<file path="config.mk">
export PLATFORM = asap7
export DESIGN_NAME = shift_sequencer_flat
export DESIGN_NICKNAME = d
export VERILOG_FILES = /design/src/rtl/shift_pkg.sv /design/src/rtl/shift_sequencer_if.sv /design/src/rtl/shift_step.sv /design/src/rtl/shift_sequencer.sv /design/src/flat_wrapper.sv
export SDC_FILE = /design/constraint.sdc
export NUM_CORES = 1
export LEC_CHECK = 0
export BUFFER_PORTS_ARGS = -buffer_cell BUFx2_ASAP7_75t_R
export CAP_MARGIN = 20
export CELL_PAD_IN_SITES_DETAIL_PLACEMENT = 0
export CELL_PAD_IN_SITES_GLOBAL_PLACEMENT = 1
export CORE_UTILIZATION = 45
export CORNER = TC
export CTS_BUF_LIST = BUFx4_ASAP7_75t_R BUFx8_ASAP7_75t_R
export CTS_CLUSTER_SIZE = 12
export DETAILED_ROUTE_END_ITERATION = 16
export PLACE_DENSITY = 0.94
export SETUP_SLACK_MARGIN = 15.0
export SYNTH_ARGS = -nofsm -noshare
export SYNTH_HDL_FRONTEND = slang
export SYNTH_HIERARCHICAL = 1
export SYNTH_MINIMUM_KEEP_SIZE = 0
export SYNTH_SLANG_ARGS = --single-unit
</file>
<file path="constraint.sdc">
# times in ps, capacitances in fF
create_clock -name clk -period 605 [get_ports clk]
set_clock_uncertainty 5 [all_clocks]
set_input_delay 151.25 -clock clk [delete_from_list [all_inputs] [get_ports clk]]
set_output_delay 151.25 -clock clk [all_outputs]
set_load 0.5 [all_outputs]
</file>
<file path="src/rtl/shift_pkg.sv">
// Shared definitions for the multi-cycle shift sequencer: direction codes,
// single-step limits and the sequencer state encoding.
package shift_pkg;

  localparam logic DIR_LEFT  = 1'b0;
  localparam logic DIR_RIGHT = 1'b1;

  localparam int STEP_MAX = 7;
  localparam int STEP_W   = 3;

  typedef enum logic [1:0] {
    IDLE,
    SHIFT,
    DONE
  } state_t;

endpackage

</file>
<file path="src/rtl/shift_sequencer_if.sv">
// Request/result channels of the shift sequencer; the producer/consumer side
// uses the master modport, the sequencer itself uses slave.
interface shift_sequencer_if #(
  parameter int WIDTH = 16,
  parameter int AMT_W = 5
);

  logic             in_valid;
  logic             in_ready;
  logic [WIDTH-1:0] in_data;
  logic [AMT_W-1:0] in_amount;
  logic             in_dir;
  logic             out_valid;
  logic             out_ready;
  logic [WIDTH-1:0] out_data;

  modport master (
    output in_valid, in_data, in_amount, in_dir, out_ready,
    input  in_ready, out_valid, out_data
  );

  modport slave (
    input  in_valid, in_data, in_amount, in_dir, out_ready,
    output in_ready, out_valid, out_data
  );

endinterface

</file>
<file path="src/rtl/shift_step.sv">
// Combinational single-step logical shifter, 0..7 bits in either direction,
// zero fill on both sides.
module shift_step
  import shift_pkg::*;
#(
  parameter int WIDTH = 16
) (
  input  logic [WIDTH-1:0]  data,
  input  logic [STEP_W-1:0] amount,
  input  logic              dir,
  output logic [WIDTH-1:0]  result
);

  assign result = (dir == DIR_RIGHT) ? (data >> amount) : (data << amount);

endmodule

</file>
<file path="src/rtl/shift_sequencer.sv">
// Multi-cycle logical shifter: splits a wide shift amount into steps of at
// most STEP_MAX bits, one registered step per cycle.
module shift_sequencer
  import shift_pkg::*;
#(
  parameter int WIDTH = 16,
  parameter int AMT_W = 5
) (
  input logic              clk,
  input logic              rst,
  shift_sequencer_if.slave bus
);

  state_t            state_q, state_d;
  logic [WIDTH-1:0]  data_q, data_d;
  logic [WIDTH-1:0]  shifted;
  logic [AMT_W-1:0]  remaining_q, remaining_d;
  logic [AMT_W-1:0]  remaining_after;
  logic              dir_q, dir_d;
  logic [STEP_W-1:0] step;

  // Never step past what is left, so the counter cannot underflow.
  assign step = (remaining_q > AMT_W'(STEP_MAX)) ? STEP_W'(STEP_MAX)
                                                 : remaining_q[STEP_W-1:0];
  assign remaining_after = remaining_q - AMT_W'(step);

  shift_step #(
    .WIDTH(WIDTH)
  ) u_step (
    .data   (data_q),
    .amount (step),
    .dir    (dir_q),
    .result (shifted)
  );

  always_ff @(posedge clk or posedge rst) begin
    if (rst) begin
      state_q     <= IDLE;
      data_q      <= '0;
      remaining_q <= '0;
      dir_q       <= DIR_LEFT;
    end else begin
      state_q     <= state_d;
      data_q      <= data_d;
      remaining_q <= remaining_d;
      dir_q       <= dir_d;
    end
  end

  always_comb begin
    state_d     = state_q;
    data_d      = data_q;
    remaining_d = remaining_q;
    dir_d       = dir_q;
    case (state_q)
      IDLE: begin
        if (bus.in_valid) begin
          data_d      = bus.in_data;
          remaining_d = bus.in_amount;
          dir_d       = bus.in_dir;
          state_d     = (bus.in_amount == '0) ? DONE : SHIFT;
        end
      end
      SHIFT: begin
        data_d      = shifted;
        remaining_d = remaining_after;
        if (remaining_after == '0) begin
          state_d = DONE;
        end
      end
      DONE: begin
        if (bus.out_ready) begin
          state_d = IDLE;
        end
      end
      default: state_d = IDLE;
    endcase
  end

  // in_ready is masked by rst so nothing is offered while reset is held.
  assign bus.in_ready  = (state_q == IDLE) && !rst;
  assign bus.out_valid = (state_q == DONE);
  assign bus.out_data  = data_q;

endmodule

</file>
<file path="src/flat_wrapper.sv">
// flat-port wrapper written by rule: the top's interface ports become plain ports
module shift_sequencer_flat import shift_pkg::*;
#(
  parameter int WIDTH = 16,
  parameter int AMT_W = 5
)
  (clk, rst, bus_in_valid, bus_in_data, bus_in_amount, bus_in_dir, bus_out_ready, bus_in_ready, bus_out_valid, bus_out_data);
  shift_sequencer_if #(.WIDTH(WIDTH), .AMT_W(AMT_W)) bus_i ();
  input logic clk;
  input logic rst;
  input wire logic [$bits(bus_i.in_valid)-1:0] bus_in_valid;
  input wire logic [$bits(bus_i.in_data)-1:0] bus_in_data;
  input wire logic [$bits(bus_i.in_amount)-1:0] bus_in_amount;
  input wire logic [$bits(bus_i.in_dir)-1:0] bus_in_dir;
  input wire logic [$bits(bus_i.out_ready)-1:0] bus_out_ready;
  output wire logic [$bits(bus_i.in_ready)-1:0] bus_in_ready;
  output wire logic [$bits(bus_i.out_valid)-1:0] bus_out_valid;
  output wire logic [$bits(bus_i.out_data)-1:0] bus_out_data;
  assign bus_i.in_valid = bus_in_valid;
  assign bus_i.in_data = bus_in_data;
  assign bus_i.in_amount = bus_in_amount;
  assign bus_i.in_dir = bus_in_dir;
  assign bus_i.out_ready = bus_out_ready;
  assign bus_in_ready = bus_i.in_ready;
  assign bus_out_valid = bus_i.out_valid;
  assign bus_out_data = bus_i.out_data;
  shift_sequencer #(.WIDTH(WIDTH), .AMT_W(AMT_W)) u_core (.clk(clk), .rst(rst), .bus(bus_i));
endmodule
</file>
==> out/summary.log, run 1 <==
INFO  finish         ff_latch_area=9.098um2
INFO  drt            detail_route.wirelength=909um
INFO  timing         timing.slew.headroom=0.5455
INFO  clocking       h-tree-depth=1
INFO  floorplanning  initial_utilization=0.4709
INFO  setup_path     cp-start-kind=flip-flop
INFO  drt            avgViaCountPerCell=7.314
INFO  finish         num_antenna_cells=0
INFO  drt            remaining_drc_errors=0
INFO  clocking       clock_path_buffers=2
INFO  global_routing first_global_vias=3088
INFO  clocking       number_of_post_cts_setup_repair_buffers=0
INFO  clocking       clock-root-buffer=BUFx4_ASAP7_75t_R
INFO  timing         tns=0ps
INFO  floorplanning  row_count=33
INFO  setup_path     timing.critical_path.fanout_max=37
INFO  setup_path     worst_r2r_endpoint=u_core/bus.out_data[6]$_DFFE_PP0P_
INFO  clocking       worst_skew_pair.late_latency=54ps
INFO  finish         final_nets=416
INFO  finish         multi_input_comb_area=25.40um2
INFO  global_routing grt_start_max_net_pins=38
INFO  setup_path     worst_ep_arrival_time=506ps
INFO  finish         utilization=0.5298
INFO  timing         layout_worst_path_cycle_share=0.7597
INFO  setup_path     rrSetupSlack=145ps
INFO  yosys          post_synth_num_cell_types=34
INFO  setup_path     ff2ff_path_depth=10
INFO  setup_path     destination_of_the_critical_timing_path=u_core/bus.out_data[6]$_DFFE_PP0P_
INFO  place          placement.io_buffers=43
INFO  yosys          synth-seq-cells=24
INFO  yosys          synth.cell_area=38.52um2
INFO  setup_path     setup.worst_path.end_class=flip-flop
INFO  timing         finalCriticalPeriod=459.6ps
INFO  timing         grt_setup_unrepaired=false
INFO  place          gp_congestion=0.5550
INFO  yosys          yosysSeqAreaShare=0.2362
INFO  setup_path     critical_path.startpoint=u_core/remaining_q[3]$_DFFE_PP0P_
INFO  clocking       numCtsBuffers=3
INFO  drt            ant_nets=0
INFO  timing         timing.final.hold_violations=0
INFO  finish         final.fill_count=461
INFO  floorplanning  die_height=11.25um
INFO  drt            drt_first_pass_iters=4
INFO  drt            first_iter_violations=82
INFO  floorplanning  die-width=11.25um
INFO  clocking       cts_num_sinks=24
INFO  setup_path     critPathKind=reg2reg
INFO  timing         hold-worst-slack=64.99ps
INFO  timing         drv_slew=0
INFO  finish         layout-drive-gt1-share=0.3856
INFO  clocking       tritoncts_clock_tree=built
INFO  floorplanning  die_area=126.6um2
INFO  place          place.detailed.hpwl=693.9um
INFO  clocking       post_cts_sizing=0
INFO  setup_path     crit_required=652ps
INFO  drt            post_drt_wl_per_cell=1.998um
INFO  floorplanning  floorplan.core_area=81.79um2
INFO  global_routing wire_length_of_the_first_global_routing_pass=1440um
INFO  setup_path     regToRegStartpoint=u_core/remaining_q[3]$_DFFE_PP0P_
INFO  yosys          synth_warnings=34
INFO  global_routing global_route.overflow_total=0
INFO  yosys          avg_synthesized_cell_area=0.1140um2
INFO  run            maxCapViolations=0
INFO  global_routing track_usage=0.08704
INFO  clocking       cts_hold_repair.buffers=0
INFO  yosys          synthesis.instances=338
INFO  timing         timing_worst_slew_pin_value=145.5ps
INFO  finish         area_delta_synth_final=12.49%
INFO  run_status     outcome=completed
INFO  min_path       min-delay-path-class=reg2reg
INFO  timing         maximum_clock_frequency=2176MHz
INFO  drt            via_count=3328
INFO  clocking       clk_pin_slew=25ps
INFO  floorplanning  floorplan.io_pins=44
INFO  timing         setup_viol_count_final=0
[critical path, stage by stage (launching register included)]
cell,delay [ps]
DFFASRHQNx1_ASAP7_75t_R,78
AND2x2_ASAP7_75t_R,40
NAND2x1_ASAP7_75t_R,67
INVx4_ASAP7_75t_R,58
OA211x2_ASAP7_75t_R,51
AO21x1_ASAP7_75t_R,25
OR3x1_ASAP7_75t_R,29
OA211x2_ASAP7_75t_R,35
AND3x1_ASAP7_75t_R,18
AO21x1_ASAP7_75t_R,22
OA21x2_ASAP7_75t_R,23
[metal layers]
| metal | vias up | track usage | routed length (um) |
|---|---|---|---|
| M1 | 1279 | - | - |
| M2 | 1782 | 0.2021 | 325 |
| M3 | 232 | 0.1789 | 455 |
| M4 | 35 | 0.02130 | 97 |
| M5 | 0 | 0.01877 | 29 |
| M6 | 0 | 0 | 0 |
| M7 | - | 0 | 0 |
[logic make-up after synthesis]
kind of cell | after synthesis | share of synthesized area
other | 1 | 0.001136
AND/OR/NAND/NOR | 107 | 0.2491
AO/OA/AOI/OAI | 144 | 0.4103
flip-flops | 24 | 0.2362
buffers and inverters | 62 | 0.1033
[synth_stat cells]
cell                      n  share of area
AO211x2_ASAP7_75t_R       2          0.012
AND5x1_ASAP7_75t_R        1         0.0030
OR2x2_ASAP7_75t_R        11          0.025
TIEHIx1_ASAP7_75t_R       1         0.0011
OAI22x1_ASAP7_75t_R       2         0.0076
AOI211x1_ASAP7_75t_R      2         0.0091
BUFx3_ASAP7_75t_R         7          0.016
AO21x1_ASAP7_75t_R       48           0.11
INVx1_ASAP7_75t_R        35          0.040
NAND2x1_ASAP7_75t_R      27          0.061
OAI21x1_ASAP7_75t_R       6          0.018
AND4x1_ASAP7_75t_R        2         0.0053
OA21x2_ASAP7_75t_R       36          0.095
NAND2x2_ASAP7_75t_R       2         0.0076
BUFx6f_ASAP7_75t_R        4          0.015
AO32x1_ASAP7_75t_R        2         0.0061
OR3x1_ASAP7_75t_R        11          0.025
BUFx4f_ASAP7_75t_R        1         0.0030
AOI22x1_ASAP7_75t_R       1         0.0038
AO22x1_ASAP7_75t_R       16          0.055
DFFASRHQNx1_ASAP7_75t_R  24           0.24
OA22x2_ASAP7_75t_R        1         0.0038
OA211x2_ASAP7_75t_R      19          0.058
NOR2x1_ASAP7_75t_R        7          0.016
INVx5_ASAP7_75t_R         1         0.0026
BUFx2_ASAP7_75t_R        13          0.025
OR5x1_ASAP7_75t_R         1         0.0030
INVx4_ASAP7_75t_R         1         0.0023
AND3x1_ASAP7_75t_R       20          0.045
OA222x2_ASAP7_75t_R       1         0.0045
AND2x2_ASAP7_75t_R       23          0.052
AOI21x1_ASAP7_75t_R       2         0.0061
AO221x1_ASAP7_75t_R       6          0.023
OR4x1_ASAP7_75t_R         2         0.0053
[worst min-delay path by stage]
stage / from / end / slack, ps / depth (start not counted)
4_1_cts: u_core/remaining_q[3]$_DFFE_PP0P_ / u_core/remaining_q[3]$_DFFE_PP0P_ / 64 / 1
3_5_place_dp: u_core/remaining_q[3]$_DFFE_PP0P_ / u_core/remaining_q[3]$_DFFE_PP0P_ / 66 / 1
5_1_grt: u_core/bus.out_data[1]$_DFFE_PP0P_ / u_core/bus.out_data[1]$_DFFE_PP0P_ / 66 / 2
6_report: u_core/remaining_q[3]$_DFFE_PP0P_ / u_core/remaining_q[3]$_DFFE_PP0P_ / 65 / 1
3_3_place_gp: u_core/remaining_q[3]$_DFFE_PP0P_ / u_core/remaining_q[3]$_DFFE_PP0P_ / 63 / 1
2_1_floorplan: u_core/remaining_q[3]$_DFFE_PP0P_ / u_core/remaining_q[3]$_DFFE_PP0P_ / 61 / 1
[stage by stage]
| stage | cell area, um2 | setup slack, ps | std cells |
|---|---|---|---|
| after global placement | 42.85 | 156.3 | 451 |
| after detailed placement | 42.85 | 151.6 | 451 |
| after global routing | 43.33 | 137.3 | 455 |
| after floorplan | 39.53 | 184.3 | 361 |
| final | 43.33 | 145.4 | 455 |
| after CTS | 43.33 | 151.0 | 455 |
[final cells by class]
class                           instances  area share
Tie cell                               24     0.02423
Tap cell                               66     0.04441
Inverter                               37     0.03970
Multi-Input combinational cell        251      0.5861
Sequential cell                        24      0.2100
Clock buffer                            4     0.01110
Timing Repair Buffer                   49     0.08445
[state kept, by name, indices dropped and copies added, names as in the netlist]
name / cells
u_core/bus.out_data: 16
u_core/remaining_q: 5
u_core/state_q: 2
u_core/dir_q: 1
[layout by cell type (no fill, tap or decap), drive strengths merged]
master and count:
AND2 23, AND3 20, AND4 2, AND5 1, AO21 48, AO211 2
AO22 16, AO221 6, AO32 2, AOI21 2, AOI211 2, AOI22 1
BUF 53, DFFASRHQN 24, INV 37, NAND2 29, NOR2 7, OA21 36
OA211 19, OA22 1, OA222 1, OAI21 6, OAI22 2, OR2 11
OR3 11, OR4 2, OR5 1, TIEHI 24
Power of run 1 is not shown: default switching activity piles up to over one toggle a cycle in this logic, so the estimate is an artifact.
==> inputs of run 2 (changes only) <==
- CORE_UTILIZATION: 45 -> 41
- PLACE_DENSITY: 0.94 -> 0.9
- clock period: 605 -> 400 ps (I/O delays scaled with it)
==> out/summary.log, run 2 (synthesis results as in run 1) <==
INFO  clocking       clock_path_buffers=2 [unchanged]
INFO  place          placement.io_buffers=43 [unchanged]
INFO  setup_path     path_delay_family=compound AO/OA/AOI/OAI gates
INFO  timing         timing.slew.headroom=0.7286 [+0.1832]
INFO  finish         num_antenna_cells=0 [unchanged]
INFO  place          place.detailed.hpwl=703.1um [+1.3%]
INFO  drt            maxUsedRoutingLayer=M5
INFO  finish         final.fill_count=530 [+15%]
INFO  floorplanning  die_height=11.69um [+3.9%]
INFO  min_path       min-delay-path-class=in2reg
INFO  timing         layout_worst_path_cycle_share=0.9461 [+0.1865]
INFO  setup_path     setup.worst_path.end_class=flip-flop
INFO  timing         timing_worst_slew_pin_value=86.84ps [-58.62 ps]
INFO  setup_path     ff2ff_path_depth=11 [+1]
INFO  global_routing track_usage=0.08440 [-0.002640]
INFO  setup_path     worst_r2r_endpoint=u_core/bus.out_data[11]$_DFFE_PP0P_
INFO  timing         tns=0ps [unchanged]
INFO  place          gp_congestion=0.5705 [+2.8%]
INFO  finish         largest_register_ffs=16 [unchanged]
INFO  global_routing grt_start_max_net_pins=38 [unchanged]
INFO  setup_path     crit_required=448ps [-204 ps]
INFO  setup_path     timing.critical_path.fanout_max=24 [-35%]
INFO  floorplanning  row_count=35 [+6.1%]
INFO  setup_path     list_of_cells_traversed_by_the_critical_path=AND2x4 > NAND2x1 > BUFx6f > AND2x2 > OA211x2 > AO21x1 > OA21x2 > AO221x1 > AND3x1 > AO21x1 > OA21x2
INFO  setup_path     cp-start-kind=flip-flop
INFO  floorplanning  initial_utilization=0.4217 [-0.04924]
INFO  clocking       worst_skew_pair.late_latency=55ps [about the same]
INFO  drt            drt_first_pass_iters=4 [unchanged]
INFO  global_routing first_global_vias=3141 [+1.7%]
INFO  setup_path     critPathKind=reg2reg
INFO  timing         finalCriticalPeriod=378.5ps [-81.14 ps]
INFO  setup_path     worst_ep_arrival_time=426ps [-80 ps]
INFO  drt            ant_nets=0 [unchanged]
INFO  run            maxCapViolations=0 [unchanged]
INFO  drt            detail_route.wirelength.m2=338um [+4.0%]
INFO  floorplanning  floorplan.core_area=91.34um2 [+12%]
INFO  timing         maximum_clock_frequency=2642MHz [+21%]
INFO  timing         grt_setup_unrepaired=false
INFO  floorplanning  die_area=136.7um2 [+8.0%]
INFO  finish         final_nets=422 [+1.4%]
INFO  setup_path     master_of_the_slowest_instance_on_the_critical_path=DFFASRHQNx1_ASAP7_75t_R
INFO  setup_path     worstPathBufferInverterCount=1 [unchanged]
INFO  clocking       clock-root-buffer=BUFx4_ASAP7_75t_R
INFO  min_path       worst_hold_endpoint=u_core/remaining_q[3]$_DFFE_PP0P_
INFO  setup_path     critical_path_cell_count=11 [+1]
INFO  drt            post_drt_wl_per_cell=2.026um [+1.4%]
INFO  timing         drv_slew=0 [unchanged]
INFO  drt            m3_length=483um [+6.2%]
INFO  drt            m4_length=95um [-2.1%]
INFO  floorplanning  floorplan.io_pins=44 [unchanged]
INFO  clocking       tritoncts_clock_tree=built
INFO  clocking       clk_pin_slew=26ps [about the same]
INFO  min_path       hold_path_depth=3 [+2]
INFO  min_path       holdCritStartpoint=bus_in_amount[3]
INFO  clocking       h-tree-depth=1 [unchanged]
INFO  timing         timing.final.hold_violations=0 [unchanged]
INFO  finish         utilization=0.4849 [-0.04485]
INFO  finish         commonest_non_fill_non_tap_cells_in_the_layout=AO21x1_ASAP7_75t_R (48), BUFx2_ASAP7_75t_R (43), OA21x2_ASAP7_75t_R (36)
INFO  finish         layout-drive-gt1-share=0.4000 [+0.01440]
INFO  finish         layout.cells.most_common=AO21x1_ASAP7_75t_R
INFO  setup_path     regToRegStartpoint=u_core/remaining_q[4]$_DFFE_PP0P_
INFO  drt            first_iter_violations=75 [-8.5%]
INFO  run_status     outcome=completed
INFO  finish         area_delta_synth_final=14.99%
INFO  floorplanning  die-width=11.69um [+3.9%]
INFO  global_routing wire_length_of_the_first_global_routing_pass=1527um [+6.0%]
INFO  drt            avgViaCountPerCell=7.323 [+0.11%]
INFO  drt            via_count=3405 [+2.3%]
INFO  setup_path     critical_path.max_stage_delay=70ps [-8 ps]
INFO  drt            remaining_drc_errors=0 [unchanged]
INFO  drt            detail_route.wirelength=942um [+3.6%]
INFO  setup_path     rrSetupSlack=22ps [-124 ps]
INFO  clocking       numCtsBuffers=3 [unchanged]
INFO  global_routing global_route.overflow_total=0 [unchanged]
INFO  timing         setup_viol_count_final=0 [unchanged]
INFO  clocking       cts_num_sinks=24 [unchanged]
==> run 2: metal layers <==
| metal | global-route usage | vias to the layer above |
|---|---|---|
| M4 | 0.02322 | 32 |
| M2 | 0.1959 | 1851 |
| M5 | 0.01491 | 0 |
| M7 | 0 | - |
| M6 | 0 | 0 |
| M3 | 0.1746 | 231 |
| M1 | - | 1291 |
==> run 2: metrics by stage <==
stage	cell area, um2	cells	worst slack [ps]	hold slack, ps
2_1_floorplan	39.53	361	24.99	60.73
3_5_place_dp	43.52	460	1.867	65.19
4_1_cts	44.08	464	15.78	61.16
5_1_grt	44.29	465	14.17	59.83
3_3_place_gp	43.52	460	2.042	65.35
6_report	44.29	465	21.54	60.59
==> run 2: worst max-delay path by stage <==
stage | from | to
detailed placement | u_core/remaining_q[4]$_DFFE_PP0P_ | u_core/bus.out_data[6]$_DFFE_PP0P_
finish | u_core/remaining_q[4]$_DFFE_PP0P_ | u_core/bus.out_data[11]$_DFFE_PP0P_
floorplan | u_core/remaining_q[3]$_DFFE_PP0P_ | u_core/bus.out_data[6]$_DFFE_PP0P_
CTS | u_core/remaining_q[4]$_DFFE_PP0P_ | u_core/bus.out_data[11]$_DFFE_PP0P_
global placement | u_core/remaining_q[4]$_DFFE_PP0P_ | u_core/bus.out_data[6]$_DFFE_PP0P_
global route | u_core/remaining_q[4]$_DFFE_PP0P_ | u_core/bus.out_data[11]$_DFFE_PP0P_
==> run 2: cell type report <==
type	count	area [um2]	area share
tie cells	24	1.050	0.02370
well taps	70	2.041	0.04608
inverters	37	1.750	0.03950
flip-flops and latches	24	9.098	0.2054
multi-input cells	251	25.52	0.5760
repair buffers	55	4.359	0.09842
clock buffers	4	0.4811	0.01086
==> run 2: worst register-to-register path: cells and delay by family (launching register included) <==
family | cells | stage delay (ps)
buffers and inverters | 1 | 31
and+or+nand+nor | 4 | 102
DFF | 1 | 70
AOI/OAI and AO/OA | 6 | 169
==> run 2: what timing repair did <==
action / CTS / global route
hold buffers: 0 / 0
setup buffers: 0 / 1
endpoints found under the setup margin: 11 / 12
gates resized for setup: 4 / 3
hold endpoints to repair: 0 / 0
Power of run 2 is left out for the same reason.
